<file path="config.mk">
export PLATFORM = asap7
export DESIGN_NAME = owt_run_encoder
export DESIGN_NICKNAME = d
export VERILOG_FILES = /design/src/rtl/owt_run_encoder.sv
export SDC_FILE = /design/constraint.sdc
export NUM_CORES = 1
export LEC_CHECK = 0
export BUFFER_PORTS_ARGS = -buffer_cell BUFx2_ASAP7_75t_R
export CAP_MARGIN = 20
export CORE_MARGIN = 2.5
export CORE_UTILIZATION = 40
export CORNER = WC
export CTS_BUF_LIST = BUFx2_ASAP7_75t_R BUFx4_ASAP7_75t_R BUFx8_ASAP7_75t_R
export DETAILED_ROUTE_END_ITERATION = 10
export GPL_TIMING_DRIVEN = 0
export PLACE_DENSITY_LB_ADDON = 0.25
export SYNTH_ARGS = -nofsm -noshare
export SYNTH_HDL_FRONTEND = slang
export SYNTH_SLANG_ARGS = --single-unit
</file>
<file path="constraint.sdc">
# times in ps, capacitances in fF
create_clock -name i_clk -period 490 [get_ports i_clk]
set_input_delay 49 -clock i_clk [delete_from_list [all_inputs] [get_ports i_clk]]
set_output_delay 49 -clock i_clk [all_outputs]
set_load 3 [all_outputs]
</file>
<file path="src/rtl/owt_run_encoder.sv">
`default_nettype none
// ============================================================================
// Module      : owt_run_encoder
// Description : OWT transmit run-length encoder; serialises a data word
//               MSB-first (plus optional even parity) as RUN_LEN-sample runs.
// Revision    : 1.0 - initial release
// ============================================================================
module owt_run_encoder #(
    parameter int DATA_W  = 8,
    parameter int CNT_W   = 10,
    parameter int RUN_LEN = 5,
    parameter int SMP_DIV = 1,
    parameter int PAR_EN  = 1,
    parameter int GAP_LEN = 2
) (
    input  logic              i_clk,
    input  logic              i_rst_n,
    input  logic              i_tx_vld,
    input  logic [DATA_W-1:0] i_tx_data,
    output logic              o_tx_rdy,
    input  logic              i_abort,
    output logic              o_vld,
    output logic              o_vld_data,
    output logic              o_busy,
    output logic              o_done
);

    localparam int BIT_W = $clog2(DATA_W + 1);

    localparam logic [CNT_W-1:0] c_div_last = CNT_W'(SMP_DIV - 1);
    localparam logic [CNT_W-1:0] c_run_last = CNT_W'(RUN_LEN - 1);
    localparam logic [CNT_W-1:0] c_gap_last = CNT_W'((GAP_LEN > 0) ? GAP_LEN - 1 : 0);
    localparam logic [BIT_W-1:0] c_bit_last = BIT_W'(DATA_W - 1);

    typedef enum logic [1:0] {
        ST_IDLE = 2'd0,
        ST_DATA = 2'd1,
        ST_PAR  = 2'd2,
        ST_GAP  = 2'd3
    } state_t;

    state_t            r_state,   w_nxt_state;
    logic [CNT_W-1:0]  r_div_cnt, w_nxt_div;
    logic [CNT_W-1:0]  r_run_cnt, w_nxt_run;
    logic [BIT_W-1:0]  r_bit_idx, w_nxt_bit;
    logic [DATA_W-1:0] r_shift,   w_nxt_shift;
    logic              r_par,     w_nxt_par;

    logic w_hs;
    logic w_slot_end, w_run_end, w_bit_end, w_gap_end;
    logic w_nxt_slot_end, w_nxt_run_end, w_nxt_bit_end, w_nxt_gap_end;
    logic w_nxt_last;
    logic w_nxt_vld;
    logic w_nxt_lvl;

    generate
        if (RUN_LEN < 1 || RUN_LEN >= 2**CNT_W) begin : g_chk_run_len
            $error("RUN_LEN out of range");
        end
        if (SMP_DIV < 1 || SMP_DIV >= 2**CNT_W) begin : g_chk_smp_div
            $error("SMP_DIV out of range");
        end
    endgenerate

    assign o_tx_rdy = (r_state == ST_IDLE) & ~i_abort;
    assign w_hs     = i_tx_vld & o_tx_rdy;

    assign w_slot_end = (r_div_cnt == c_div_last);
    assign w_run_end  = (r_run_cnt == c_run_last);
    assign w_bit_end  = (r_bit_idx == c_bit_last);
    assign w_gap_end  = (r_run_cnt == c_gap_last);

    always_comb begin
        w_nxt_state = r_state;
        w_nxt_div   = r_div_cnt;
        w_nxt_run   = r_run_cnt;
        w_nxt_bit   = r_bit_idx;
        w_nxt_shift = r_shift;
        w_nxt_par   = r_par;

        case (r_state)
            ST_IDLE: begin
                if (w_hs) begin
                    w_nxt_state = ST_DATA;
                    w_nxt_shift = i_tx_data;
                    w_nxt_par   = ^i_tx_data;
                    w_nxt_div   = '0;
                    w_nxt_run   = '0;
                    w_nxt_bit   = '0;
                end
            end
            ST_DATA: begin
                if (!w_slot_end) begin
                    w_nxt_div = r_div_cnt + CNT_W'(1);
                end else begin
                    w_nxt_div = '0;
                    if (!w_run_end) begin
                        w_nxt_run = r_run_cnt + CNT_W'(1);
                    end else begin
                        w_nxt_run = '0;
                        if (!w_bit_end) begin
                            w_nxt_bit   = r_bit_idx + BIT_W'(1);
                            w_nxt_shift = r_shift << 1;
                        end else begin
                            w_nxt_bit = '0;
                            if (PAR_EN != 0)
                                w_nxt_state = ST_PAR;
                            else if (GAP_LEN > 0)
                                w_nxt_state = ST_GAP;
                            else
                                w_nxt_state = ST_IDLE;
                        end
                    end
                end
            end
            ST_PAR: begin
                if (!w_slot_end) begin
                    w_nxt_div = r_div_cnt + CNT_W'(1);
                end else begin
                    w_nxt_div = '0;
                    if (!w_run_end) begin
                        w_nxt_run = r_run_cnt + CNT_W'(1);
                    end else begin
                        w_nxt_run = '0;
                        if (GAP_LEN > 0)
                            w_nxt_state = ST_GAP;
                        else
                            w_nxt_state = ST_IDLE;
                    end
                end
            end
            ST_GAP: begin
                if (!w_slot_end) begin
                    w_nxt_div = r_div_cnt + CNT_W'(1);
                end else begin
                    w_nxt_div = '0;
                    if (w_gap_end) begin
                        w_nxt_run   = '0;
                        w_nxt_state = ST_IDLE;
                    end else begin
                        w_nxt_run = r_run_cnt + CNT_W'(1);
                    end
                end
            end
            default: w_nxt_state = ST_IDLE;
        endcase

        // Abort discards the frame entirely; the next cycle looks like reset.
        if (i_abort && (r_state != ST_IDLE)) begin
            w_nxt_state = ST_IDLE;
            w_nxt_div   = '0;
            w_nxt_run   = '0;
            w_nxt_bit   = '0;
            w_nxt_shift = '0;
            w_nxt_par   = 1'b0;
        end
    end

    // Outputs are registered from the next-cycle view so they line up with
    // the state/counter values of the cycle in which they are visible.
    always_comb begin
        w_nxt_slot_end = (w_nxt_div == c_div_last);
        w_nxt_run_end  = (w_nxt_run == c_run_last);
        w_nxt_bit_end  = (w_nxt_bit == c_bit_last);
        w_nxt_gap_end  = (w_nxt_run == c_gap_last);
        w_nxt_last     = 1'b0;
        w_nxt_vld      = 1'b0;
        w_nxt_lvl      = 1'b0;
        case (w_nxt_state)
            ST_DATA: begin
                w_nxt_vld  = (w_nxt_div == '0);
                w_nxt_lvl  = w_nxt_shift[DATA_W-1];
                w_nxt_last = (PAR_EN == 0) && (GAP_LEN == 0) &&
                             w_nxt_slot_end && w_nxt_run_end && w_nxt_bit_end;
            end
            ST_PAR: begin
                w_nxt_vld  = (w_nxt_div == '0);
                w_nxt_lvl  = w_nxt_par;
                w_nxt_last = (GAP_LEN == 0) && w_nxt_slot_end && w_nxt_run_end;
            end
            ST_GAP: begin
                w_nxt_last = w_nxt_slot_end && w_nxt_gap_end;
            end
            default: begin
                w_nxt_last = 1'b0;
            end
        endcase
    end

    always_ff @(posedge i_clk or negedge i_rst_n) begin
        if (!i_rst_n) begin
            r_state    <= ST_IDLE;
            r_div_cnt  <= '0;
            r_run_cnt  <= '0;
            r_bit_idx  <= '0;
            r_shift    <= '0;
            r_par      <= 1'b0;
            o_vld      <= 1'b0;
            o_vld_data <= 1'b0;
            o_busy     <= 1'b0;
            o_done     <= 1'b0;
        end else begin
            r_state    <= w_nxt_state;
            r_div_cnt  <= w_nxt_div;
            r_run_cnt  <= w_nxt_run;
            r_bit_idx  <= w_nxt_bit;
            r_shift    <= w_nxt_shift;
            r_par      <= w_nxt_par;
            o_vld      <= w_nxt_vld;
            o_vld_data <= w_nxt_vld & w_nxt_lvl;
            o_busy     <= (w_nxt_state != ST_IDLE);
            o_done     <= w_nxt_last;
        end
    end

endmodule
`default_nettype wire

</file>
---- Word-level counts from Yosys, hierarchy flattened ----
Cells that the tools add are included.
word-level totals
  word-level logic and storage cells ...... 85
  input bits .............................. 12
  register bits after elaboration ......... 39
operators by class
  bitwise logic cells ..................... 4
  muxes and demuxes ....................... 39
  add/subtract/negate cells ............... 3
  reductions and logical operators ........ 14
  equality and inequality tests ........... 14
operators by type and width
  kind                   count
  $mux 10                9
  $mux 8                 5
  $pmux 10 s3            1
  $add 10x1->10 const B  2
  $eq 10x1->1 const B    2
  $logic_not 10->1       2
  $mux 4                 5
  $pmux 10 s2            1
  $mux 2                 9
  $pmux 8 s2             1
  $eq 10x3->1 const B    1
  $ne 3x3->1 const B     3
  $eq 2x2->1 const B     4
  $pmux 2 s4             1
  $pmux 4 s2             1
  $reduce_xor 8->1       1
  $mux 1                 5
  $reduce_and 5->1       1
  $add 4x1->4 const B    1
  $eq 2x1->1 const B     2
  $eq 4x3->1 const B     1
  $reduce_and 4->1       1
  $reduce_bool 2->1      2
  $reduce_or 2->1        2
  8 further kinds        11

---- Longest topological paths before layout ----
Gate-level depths: netlist (run 1).
  depth in word-level cells ............... 10
  gate-level depth with buffers ........... 10
  mapped depth without buffers ............ 7

---- Worst setup path after synthesis (run 1) ----
No wires, ideal clock.
  path kind ............................... register to register
  from .................................... register r_div_cnt[1]
  to ...................................... register o_done
  cell stages (with the launch flop) ...... 9
  path slack .............................. -30.6 ps
  setup time .............................. 35.9 ps
  clock period less this slack ............ 520.6 ps
  arrival time ............................ 484.7 ps
  buffers on the path ..................... 1
  data required time ...................... 454.1 ps
  cell sequence ........................... DFFASRHQNx1 > AND4x2 > AND4x1 > BUFx3 > NOR2x2 > AO32x1 > OAI21x1 > AND5x1 > AND5x2
on the way
  cells in the longest elaborated chain, start to end .. 7
  elaborated cells between the ends (all ways) .. 20
  classes of those cells .................. add/sub: 1; eq/ne: 2; mux: 14; reduce/logical: 3
ends and longest elaborated chain
  item                                                      line          text
  start, declared                                           43            logic [CNT_W-1:0] r_div_cnt, w_nxt_div;
  start signal, assigned                                    204           r_div_cnt <= w_nxt_div;
  $add 10x1->10 / $logic_not 10->1 (equally long branches)  -
  $mux 10 (on tied branches)                                93, 117, 133
  $pmux 10 s2 / $pmux 10 s3 (equally long branches)         81            case (r_state)
  $mux 10                                                   149           if (i_abort && (r_state != ST_IDLE)) begin
  $logic_not 10->1 / $eq 10x1->1 (equally long branches)    162, 165
  $logic_and 1x1->1                                         182           w_nxt_last = w_nxt_slot_end && w_nxt_gap_end;
  $mux 1 *                                                  169           case (w_nxt_state)
  via w_nxt_last                                            52            logic w_nxt_last;
  end signal, assigned                                      212           o_done <= w_nxt_last;
  end, declared                                             25            output logic o_done
The timed path passes the listed nets; every way through them passes the cells marked *.
A chain may end at the register's enable or synchronous reset.

---- Final worst setup path (run 1) ----
  from .................................... register r_state[1]
  to ...................................... register o_done
on the way
  cells in the longest elaborated chain, start to end .. 9
  elaborated cells between the ends (all ways) .. 31
  classes of those cells .................. eq/ne: 5; mux: 17; bitwise: 2; reduce/logical: 7
ends and longest elaborated chain
  item                                                    line      text
  start, declared                                         42        state_t r_state, w_nxt_state;
  start signal, assigned                                  203       r_state <= w_nxt_state;
  $logic_not 2->1                                         65, 81
  $and 1x1->1                                             65        assign o_tx_rdy = (r_state == ST_IDLE) & ~i_abort;
  $and 1x1->1                                             66        assign w_hs = i_tx_vld & o_tx_rdy;
  $mux 10                                                 83        if (w_hs) begin
  $pmux 10 s3 / $pmux 10 s2 (equally long branches)       81
  $mux 10                                                 149
  $eq 10x1->1 / $logic_not 10->1 (equally long branches)  165, 162
  $logic_and 1x1->1                                       182
  $mux 1 *                                                169
  via w_nxt_last                                          52
Marks and branches as above.

==> results of run 1 <==
routing by layer:
metal	GRT usage	routed length, um
M2	0.107	350
M4	0.0112	74
M6	0	0
M5	0.0124	25
M3	0.102	466
M7	0	0
repair_timing:
action,4_1_cts,5_1_grt
pin swaps,20,10
endpoints found under the setup margin,13,13
setup buffers,40,8
gates cloned,0,0
hold endpoints to repair,1,0
hold buffers,1,0
gates resized for setup,13,5
area by class of cell:
type | count | area share
tie cells | 39 | 0.0332
well taps | 72 | 0.0409
clock buffers | 7 | 0.0119
multi-input cells | 212 | 0.456
repair buffers | 65 | 0.101
plain buffers | 15 | 0.0341
clock inverters | 1 | 0.00199
flip-flops and latches | 39 | 0.288
inverters | 39 | 0.0335
cell usage after synthesis (2+ instances only):
master / n / share of area
BUFx3: 4 / 0.0085
OA211x2: 4 / 0.011
AND2x2: 7 / 0.015
OR4x2: 2 / 0.0057
OR5x1: 4 / 0.011
AO21x1: 18 / 0.038
OA21x2: 16 / 0.040
OA22x2: 4 / 0.014
BUFx4f: 3 / 0.0085
NAND2x1: 28 / 0.060
OR4x1: 8 / 0.020
OAI21x1: 8 / 0.023
AND5x1: 4 / 0.011
AOI21x1: 5 / 0.014
OA33x2: 2 / 0.0071
AND4x1: 9 / 0.022
NOR2x1: 11 / 0.023
OR2x2: 7 / 0.015
AO32x1: 4 / 0.011
NAND3x1: 5 / 0.020
OR3x1: 23 / 0.049
DFFASRHQNx1: 39 / 0.36
OAI22x1: 8 / 0.028
AND4x2: 3 / 0.0085
BUFx2: 6 / 0.011
AND3x1: 9 / 0.019
INVx1: 38 / 0.040
NOR3x1: 6 / 0.023
XNOR2x2: 8 / 0.031
worst min-delay path by stage:
stage	endpoint	cells past startpoint	startpoint	slack, ps
5_1_grt	r_shift[0]$_DFFE_PN0P_	4	i_tx_data[0]	11
3_3_place_gp	r_shift[1]$_DFFE_PN0P_	1	r_shift[1]$_DFFE_PN0P_	82
2_1_floorplan	o_busy$_DFF_PN0_	0	i_rst_n	21
6_report	r_shift[3]$_DFFE_PN0P_	1	i_rst_n	13
3_5_place_dp	r_shift[4]$_DFFE_PN0P_	1	r_shift[4]$_DFFE_PN0P_	83
4_1_cts	r_shift[0]$_DFFE_PN0P_	4	i_tx_data[0]	13
kinds of logic (layout without fill, tap and decap cells):
family,Yosys count,in the layout,synth area share
simple gates,131,131,0.327
other cells,1,39,0.00106
xor+xnor,9,9,0.0351
buf+inv,55,127,0.0784
compound gates,72,72,0.199
flops,39,39,0.360
per-stage QoR:
step,total power [uW],util
finish,172,0.523
detailed placement,121,0.470
global placement,121,0.470
global route,178,0.523
CTS,172,0.516
floorplan,110,-
worst register-to-register path, stage by stage, from the launching register on:
cell         delay [ps]
DFFASRHQNx1         110
BUFx3                40
OR2x2                42
OR3x1                52
AO21x2               58
AO32x1               55
OAI21x1              24
AND5x1               62
AND5x2               63
state kept, by name, summed over array words and instances, names as in the netlist:
signal,cells
r_shift,8
o_vld,1
o_vld_data,1
o_busy,1
r_div_cnt,10
r_par,1
r_state,2
o_done,1
r_run_cnt,10
r_bit_idx,4
power groups by stage:
stage | Clock [uW] | Combinational [uW] | Sequential, uW
floorplan | 0 | 50.9 | 59.3
global route | 43.9 | 75.8 | 58.2
detailed placement | 0 | 60.9 | 60.2
CTS | 41.9 | 72.0 | 57.8
finish | 41.3 | 72.6 | 57.9
global placement | 0 | 60.7 | 60.1
==> impl_metrics.toml, run 1 <==
[global_routing]
grt_pass1_wl_mm = 1.47
grt-ovfl-total = 0
grt_start_max_net_pins = 40
grtUsageTotal = 0.0484
grt_pass1_vias = 3004

[logic_synthesis]
synth_cell_types = 43
syn_area_um2 = 41.1
syn_avg_cell_area_um2 = 0.134
synth_warnings = 1
postSynth.asyncResetShare = 1.00
synth_cells = 307
synth-seq-cells = 39
ys.flop_type = "DFFASRHQNx1"
synth-seq-area-share = 0.360

[timing]
drv_slew = 0
clock.fmax_mhz = 1870
setup-tns-final_ps = -100
setup_viol = 5
period_needed_ps = 533
skew_ps = 9.08
hold_viol_final = 0
slew_headroom = 0.168
rsz0062_at_grt = "yes"
tightest_slew_ps = 266
final.period_utilization = 1.09
holdWs_ps = 13.3
finalWorstSetupSlack_ps = -43.5

[routing]
wl_um = 916
wire_per_inst_um = 1.87
via_per_inst = 6.72
drc = 0
firstDrtPassIters = 4
vias = 3285
drtAntennaViolNets = 0
drt_iter0_markers = 50

[worst_setup_path]
critPathMaxFanout = 8
cp_cell_sequence = "BUFx3 > OR2x2 > OR3x1 > AO21x2 > AO32x1 > OAI21x1 > AND5x1 > AND5x2"
crit_arrival_ps = 587
crit_type = "flip-flop to flip-flop"
crit_slowest_cell = "DFFASRHQNx1"
r2r_start = "r_state[1]$_DFF_PN0_"
worstReg2RegEnd = "o_done$_DFF_PN0_"
cp-startpoint = "r_state[1]$_DFF_PN0_"
critPathLaunchType = "flip-flop"
rrSetupSlack_ps = -43
end_kind = "flip-flop"
crit_cells = 8
required_ps = 544
cp_top_family = "simple AND/OR/NAND/NOR gates"
r2r_cells = 8
cpPeakStageDelay_ps = 110
cp_num_buf_inv = 1
crit_end = "o_done$_DFF_PN0_"

[clocking]
root_buffer = "BUFx2"
clock_path_buffers = 2
cts.sinks = 39
htreeDepth = 2
clkSlewWorstSetupHoldPaths_ps = 59
cts_buffers = 5
clkLatencyLatePin_ps = 82
cts_tree = "done"

[finish]
layout-drive-gt1-share = 0.367
fillers = 539
regArea_um2 = 14.8
stdcell_area_um2 = 51.4
multiInputGateArea_um2 = 23.4
mostFrequentLayoutCells = "BUFx2 (60), DFFASRHQNx1 (39), TIEHIx1 (39)"
finalNonFillerCells = 489
diodes = 0
area_growth_pct = 24.9
final_common_cell = "BUFx2"
nets = 428

[pwr]
clkPwrFrac = 0.240
combPwrFrac = 0.423
power.switching_uw = 66.0
ir_drop_uv = 2030
internal-power_uw = 105
powerDensity_nw_per_um2 = 3340
swShare = 0.384
seq_power_share = 0.337
p_leak_uw = 0.606

[status]
violations = "negative setup slack"
status = "finished, violations left"

[floorplan]
fp.dieH_um = 15.1
coreArea_um2 = 98.2
die_w_um = 15.1
fp.dieArea_um2 = 229
start_util = 0.419
row_count = 36
io_pins = 17

[placement]
pre_cts_ws_ps = -65.9
place_area_um2 = 46.1
dp_cells = 433
finalWeightedCongestion = 0.549
dpl.hpwl_um = 636
port_buffers = 16

[worst_hold_path]
hold_path_class = "input port to asynchronous set/reset pin"

[run]
drv_cap = 0
(Power assumes the default switching activity.)
==> inputs of run 2 (changes only) <==
--- a/config.mk
+++ b/config.mk
@@ -5,13 +5,13 @@
 export SDC_FILE = /design/constraint.sdc
 export NUM_CORES = 1
 export LEC_CHECK = 0
-export BUFFER_PORTS_ARGS = -buffer_cell BUFx2_ASAP7_75t_R
 export CAP_MARGIN = 20
 export CORE_MARGIN = 2.5
 export CORE_UTILIZATION = 40
 export CORNER = WC
 export CTS_BUF_LIST = BUFx2_ASAP7_75t_R BUFx4_ASAP7_75t_R BUFx8_ASAP7_75t_R
 export DETAILED_ROUTE_END_ITERATION = 10
+export DONT_BUFFER_PORTS = 1
 export GPL_TIMING_DRIVEN = 0
 export PLACE_DENSITY_LB_ADDON = 0.25
 export SYNTH_ARGS = -nofsm -noshare
==> run 2 against run 1 <==
Against the previous run:
- the flow still finishes with violations (negative setup slack)
- non-clock buffer count did not move
- register-to-register slack improved by 18 ps
- worst hold slack got worse by 1.9 ps
- critical endpoint unchanged
- largest cell class unchanged
- highest routed layer unchanged
==> impl_metrics.toml, run 2 (same netlist as run 1, synthesis figures left out) <==
[finish]
nets = 428
stdcell_area_um2 = 51.4
diodes = 0
fillers = 535
area_growth_pct = 25.0
layout-drive-gt1-share = 0.372
final_common_cell = "BUFx2"
largestRegisters = "r_div_cnt (10), r_run_cnt (10), r_shift (8)"
mostFrequentLayoutCells = "BUFx2 (58), DFFASRHQNx1 (39), TIEHIx1 (39)"

[global_routing]
grt_pass1_vias = 3041
grt_start_max_net_pins = 40
grt_pass1_wl_mm = 1.47
grt-ovfl-total = 0
grtUsageTotal = 0.0485

[pwr]
ir_drop_uv = 1860
internal-power_uw = 100
combPwrFrac = 0.439
powerDensity_nw_per_um2 = 3230
p_leak_uw = 0.604
power.switching_uw = 64.9
clkPwrFrac = 0.215
swShare = 0.391
seq_power_share = 0.346

[run]
drv_cap = 0

[worst_setup_path]
cp_num_buf_inv = 1
critPathMaxFanout = 4
cp_cell_sequence = "BUFx6f > OR5x1 > OR3x1 > NOR2x1 > OA31x2 > OA22x2 > AND4x1 > AND5x2"
rrSetupSlack_ps = -25
crit_type = "flip-flop to flip-flop"
required_ps = 543
critPathLaunchType = "flip-flop"
r2r_start = "r_run_cnt[0]$_DFF_PN0_"
cpPeakStageDelay_ps = 104
end_kind = "flip-flop"
crit_arrival_ps = 568
crit_slowest_cell = "DFFASRHQNx1"
cp_top_family = "simple AND/OR/NAND/NOR gates"
r2r_cells = 8
worstReg2RegEnd = "o_done$_DFF_PN0_"

[status]
status = "finished, violations left"
violations = "negative setup slack"

[routing]
wl_um = 920
drt_iter0_markers = 56
firstDrtPassIters = 3
drtAntennaViolNets = 0
wire_per_inst_um = 1.88
vias = 3303
drc = 0
via_per_inst = 6.75

[timing]
clock.fmax_mhz = 1940
setup-tns-final_ps = -126
slew_headroom = 0.680
finalWorstSetupSlack_ps = -25.4
rsz0062_at_grt = "yes"
skew_ps = 10.1
period_needed_ps = 515
final.period_utilization = 1.05
hold_viol_final = 0
tightest_slew_ps = 102
setup_viol = 11
drv_slew = 0

[clocking]
clkLatencyLatePin_ps = 82
htreeDepth = 2
cts_buffers = 5
clock_path_buffers = 2
cts_tree = "done"
root_buffer = "BUFx2"
clkSlewWorstSetupHoldPaths_ps = 60
cts.sinks = 39

[placement]
port_buffers = 0
place_area_um2 = 45.0
finalWeightedCongestion = 0.544
dpl.hpwl_um = 643

[worst_hold_path]
hold_path_class = "input port to flip-flop"
holdPathEnd = "r_shift[5]$_DFFE_PN0P_"
hold_depth = 4
hp-start = "i_tx_data[5]"

[floorplan]
fp.dieArea_um2 = 229
fp.dieH_um = 15.1
io_pins = 17
row_count = 36
coreArea_um2 = 98.2
start_util = 0.419
die_w_um = 15.1
## run 2: metrics by stage
step,cells,util,power (uW),setup WS (ps),hold WS [ps]
2_1_floorplan,345,-,110,-17.9,20.8
3_3_place_gp,417,0.458,117,-67.3,22.5
3_5_place_dp,417,0.458,117,-69.6,22.3
4_1_cts,477,0.512,165,-26.2,0.567
5_1_grt,489,0.524,172,-38.7,6.01
6_report,489,0.524,166,-25.4,11.5
## run 2: worst max-delay path by stage
stage	from	to	slack, ps	depth (start not counted)
final	r_run_cnt[0]$_DFF_PN0_	o_done$_DFF_PN0_	-25	8
after floorplan	r_div_cnt[1]$_DFF_PN0_	o_done$_DFF_PN0_	-18	8
after global routing	r_run_cnt[0]$_DFF_PN0_	o_done$_DFF_PN0_	-39	9
after detailed placement	r_state[0]$_DFF_PN0_	o_done$_DFF_PN0_	-70	9
after CTS	r_state[0]$_DFF_PN0_	o_vld$_DFF_PN0_	-26	9
after global placement	r_state[0]$_DFF_PN0_	o_done$_DFF_PN0_	-67	9
## run 2: power by group through the flow
stage	logic [uW]	registers, uW	clock network (uW)
floorplan	50.9	59.3	0
global placement	56.6	60.0	0
detailed placement	57.0	60.0	0
CTS	71.6	57.3	36.5
global route	75.9	57.7	38.3
finish	72.8	57.4	35.7
## run 2: per-layer routing
| metal | vias up | wire, um | global-route usage | share of wire |
|---|---|---|---|---|
| M7 | - | 0 | 0 | 0 |
| M2 | 1859 | 348 | 0.106 | 0.38 |
| M6 | 0 | 0 | 0 | 0 |
| M4 | 20 | 71 | 0.0122 | 0.077 |
| M3 | 162 | 464 | 0.101 | 0.50 |
| M1 | 1262 | - | - | - |
| M5 | 0 | 35 | 0.0150 | 0.038 |
## run 2: timing repair
item / 4_1_cts / 5_1_grt
setup buffers: 42 / 11
endpoints found under the hold margin: 46 / 7
setup endpoints to repair: 13 / 14
pin swaps: 20 / 24
cloned: 0 / 0
hold buffers: 11 / 2
## run 2: worst reg2reg max path, stage delays in order (launching register included)
cell	delay, ps
DFFASRHQNx1	104
BUFx6f	37
OR5x1	78
OR3x1	60
NOR2x1	31
OA31x2	45
OA22x2	35
AND4x1	48
AND5x2	50
## run 2: cell type report
type                            count  area, um^2  share of cell area
Sequential cell                    39        14.8               0.288
Timing Repair Buffer               66        5.41               0.105
Tie cell                           39        1.71              0.0332
Buffer                             14        1.63              0.0318
Multi-Input combinational cell    212        23.5               0.456
Clock inverter                      2       0.146             0.00284
Tap cell                           72        2.10              0.0408
Clock buffer                        6       0.437             0.00851
Inverter                           39        1.74              0.0337
==> inputs of run 3 (changes only) <==
--- a/config.mk
+++ b/config.mk
@@ -13,7 +13,8 @@
 export DETAILED_ROUTE_END_ITERATION = 10
 export DONT_BUFFER_PORTS = 1
 export GPL_TIMING_DRIVEN = 0
-export PLACE_DENSITY_LB_ADDON = 0.25
+export PLACE_DENSITY_LB_ADDON = 0.12
+export SLEW_MARGIN = 20
 export SYNTH_ARGS = -nofsm -noshare
 export SYNTH_HDL_FRONTEND = slang
 export SYNTH_SLANG_ARGS = --single-unit
==> constraint.sdc (replaced) <==
# times in ps, capacitances in fF
create_clock -name i_clk -period 490 [get_ports i_clk]
set_input_delay 49 -clock i_clk [delete_from_list [all_inputs] [get_ports i_clk]]
set_output_delay 49 -clock i_clk [all_outputs]
set_load 0.5 [all_outputs]
==> run 3 against run 2 <==
Against the previous run:
- the run still ends with negative setup slack unresolved
- first-iteration DRC count is 48% higher
- clock power is 1% higher
- sequential power is 0.7% higher
- critical path type unchanged
- critical endpoint unchanged
- largest power group unchanged
- highest routed layer unchanged
==> impl_metrics.toml, run 3 (same netlist as run 1, synthesis figures left out) <==
[status]
status = "finished, violations left"
violations = "negative setup slack"

[worst_setup_path]
worstReg2RegEnd = "o_done$_DFF_PN0_"
crit_type = "flip-flop to flip-flop"
cp_num_buf_inv = 2
crit_slowest_cell = "DFFASRHQNx1"
r2r_start = "r_div_cnt[6]$_DFF_PN0_"
cpMostUsedCell = "BUFx6f"
cpPeakStageDelay_ps = 103
cp_cell_sequence = "AND4x2 > AND4x1 > BUFx6f > BUFx6f > OR3x1 > NAND2x1 > OAI21x1 > AND5x1 > AND5x2"
required_ps = 546
critPathLaunchType = "flip-flop"
cp_top_family = "simple AND/OR/NAND/NOR gates"
r2r_cells = 9
rrSetupSlack_ps = -22
crit_arrival_ps = 568
end_kind = "flip-flop"
critPathMaxFanout = 5

[timing]
skew_ps = 9.06
final.period_utilization = 1.05
setup-tns-final_ps = -58.4
hold_viol_final = 0
drv_slew = 0
setup_viol = 3
finalWorstSetupSlack_ps = -22.2
holdWs_ps = 8.87
tightest_slew_ps = 105
clock.fmax_mhz = 1950
period_needed_ps = 512
rsz0062_at_grt = "yes"
slew_headroom = 0.670

[finish]
largestRegisters = "r_div_cnt (10), r_run_cnt (10), r_shift (8)"
nets = 422
layout-drive-gt1-share = 0.367
diodes = 0
area_growth_pct = 23.8
mostFrequentLayoutCells = "BUFx2 (55), DFFASRHQNx1 (39), TIEHIx1 (39)"
fin_util = 0.519
finalNonFillerCells = 483
final_common_cell = "BUFx2"

[routing]
via_per_inst = 6.70
wl_um = 950
drt_iter0_markers = 83
drc = 0
wire_per_inst_um = 1.97
vias = 3238
drtAntennaViolNets = 0
firstDrtPassIters = 3

[global_routing]
grt-ovfl-total = 0
grt_pass1_wl_mm = 1.51
grt_pass1_vias = 2933
grt_start_max_net_pins = 40
grtUsageTotal = 0.0502

[floorplan]
start_util = 0.419
coreArea_um2 = 98.2
io_pins = 17
fp.dieH_um = 15.1
row_count = 36
die_w_um = 15.1
fp.dieArea_um2 = 229

[pwr]
internal-power_uw = 98.2
combPwrFrac = 0.423
swShare = 0.394
seq_power_share = 0.355
p_leak_uw = 0.590
power.switching_uw = 64.1
ir_drop_uv = 1310
clkPwrFrac = 0.222
powerDensity_nw_per_um2 = 3200

[worst_hold_path]
hp-start = "i_tx_vld"
hold_path_class = "input port to flip-flop"
holdPathEnd = "r_div_cnt[2]$_DFF_PN0_"
hold_depth = 3

[placement]
port_buffers = 0
finalWeightedCongestion = 0.574
pre_cts_ws_ps = -71.1
dpl.hpwl_um = 656
dp_cells = 417

[clocking]
cts_buffers = 5
clkSlewWorstSetupHoldPaths_ps = 60
root_buffer = "BUFx2"
cts_tree = "done"
cts.sinks = 39
clock_path_buffers = 2
htreeDepth = 2
clkLatencyLatePin_ps = 82

[run]
drv_cap = 0
==> run 3: per-stage QoR <==
| step | area [um^2] | total power (uW) |
|---|---|---|
| after detailed placement | 45.0 | 116 |
| after floorplan | 42.9 | 109 |
| after global routing | 50.9 | 170 |
| after global placement | 45.0 | 116 |
| after CTS | 50.2 | 164 |
| final | 50.9 | 163 |
==> run 3: power by group through the flow <==
stage,Clock [uW],Sequential (uW),Combinational (uW)
6_report,36.1,57.8,68.9
5_1_grt,39.4,58.2,72.1
4_1_cts,37.2,57.7,69.3
3_5_place_dp,0,60.2,55.9
3_3_place_gp,0,60.3,56.0
2_1_floorplan,0,59.3,50.0
==> run 3: cell type report <==
cell class	count	area [um^2]
clock buffers	6	0.437
multi-input cells	212	23.4
well taps	72	2.10
plain buffers	13	1.55
fillers	567	47.3
clock inverters	2	0.146
repair buffers	61	5.02
tie cells	39	1.71
inverters	39	1.74
flip-flops and latches	39	14.8
==> run 3: worst reg2reg max path, stage by stage, from the launching register on <==
cell,delay (ps)
DFFASRHQNx1,103
AND4x2,74
AND4x1,56
BUFx6f,32
BUFx6f,26
OR3x1,25
NAND2x1,15
OAI21x1,24
AND5x1,68
AND5x2,63
==> run 3: worst max path at each step <==
| stage | startpoint | end | slack, ps | cells after the start |
|---|---|---|---|---|
| 2_1_floorplan | r_div_cnt[1]$_DFF_PN0_ | o_done$_DFF_PN0_ | -18 | 8 |
| 3_3_place_gp | r_state[0]$_DFF_PN0_ | o_done$_DFF_PN0_ | -71 | 9 |
| 3_5_place_dp | r_state[0]$_DFF_PN0_ | o_done$_DFF_PN0_ | -71 | 9 |
| 4_1_cts | r_run_cnt[0]$_DFF_PN0_ | o_done$_DFF_PN0_ | -32 | 8 |
| 5_1_grt | r_run_cnt[2]$_DFF_PN0_ | o_done$_DFF_PN0_ | -36 | 7 |
| 6_report | r_div_cnt[6]$_DFF_PN0_ | o_done$_DFF_PN0_ | -22 | 9 |
==> run 3: what timing repair did <==
action,in CTS,in global routing
hold endpoints to repair,46,9
setup buffers,40,8
endpoints found under the setup margin,13,14
hold buffers,11,2
pin swaps,21,11
==> run 3: metal layers <==
metal,GRT usage,wire length [um],up-vias
M7,0,0,-
M6,0,0,0
M5,0.00962,21,0
M4,0.0132,64,17
M1,-,-,1249
M2,0.112,371,1840
M3,0.106,492,132
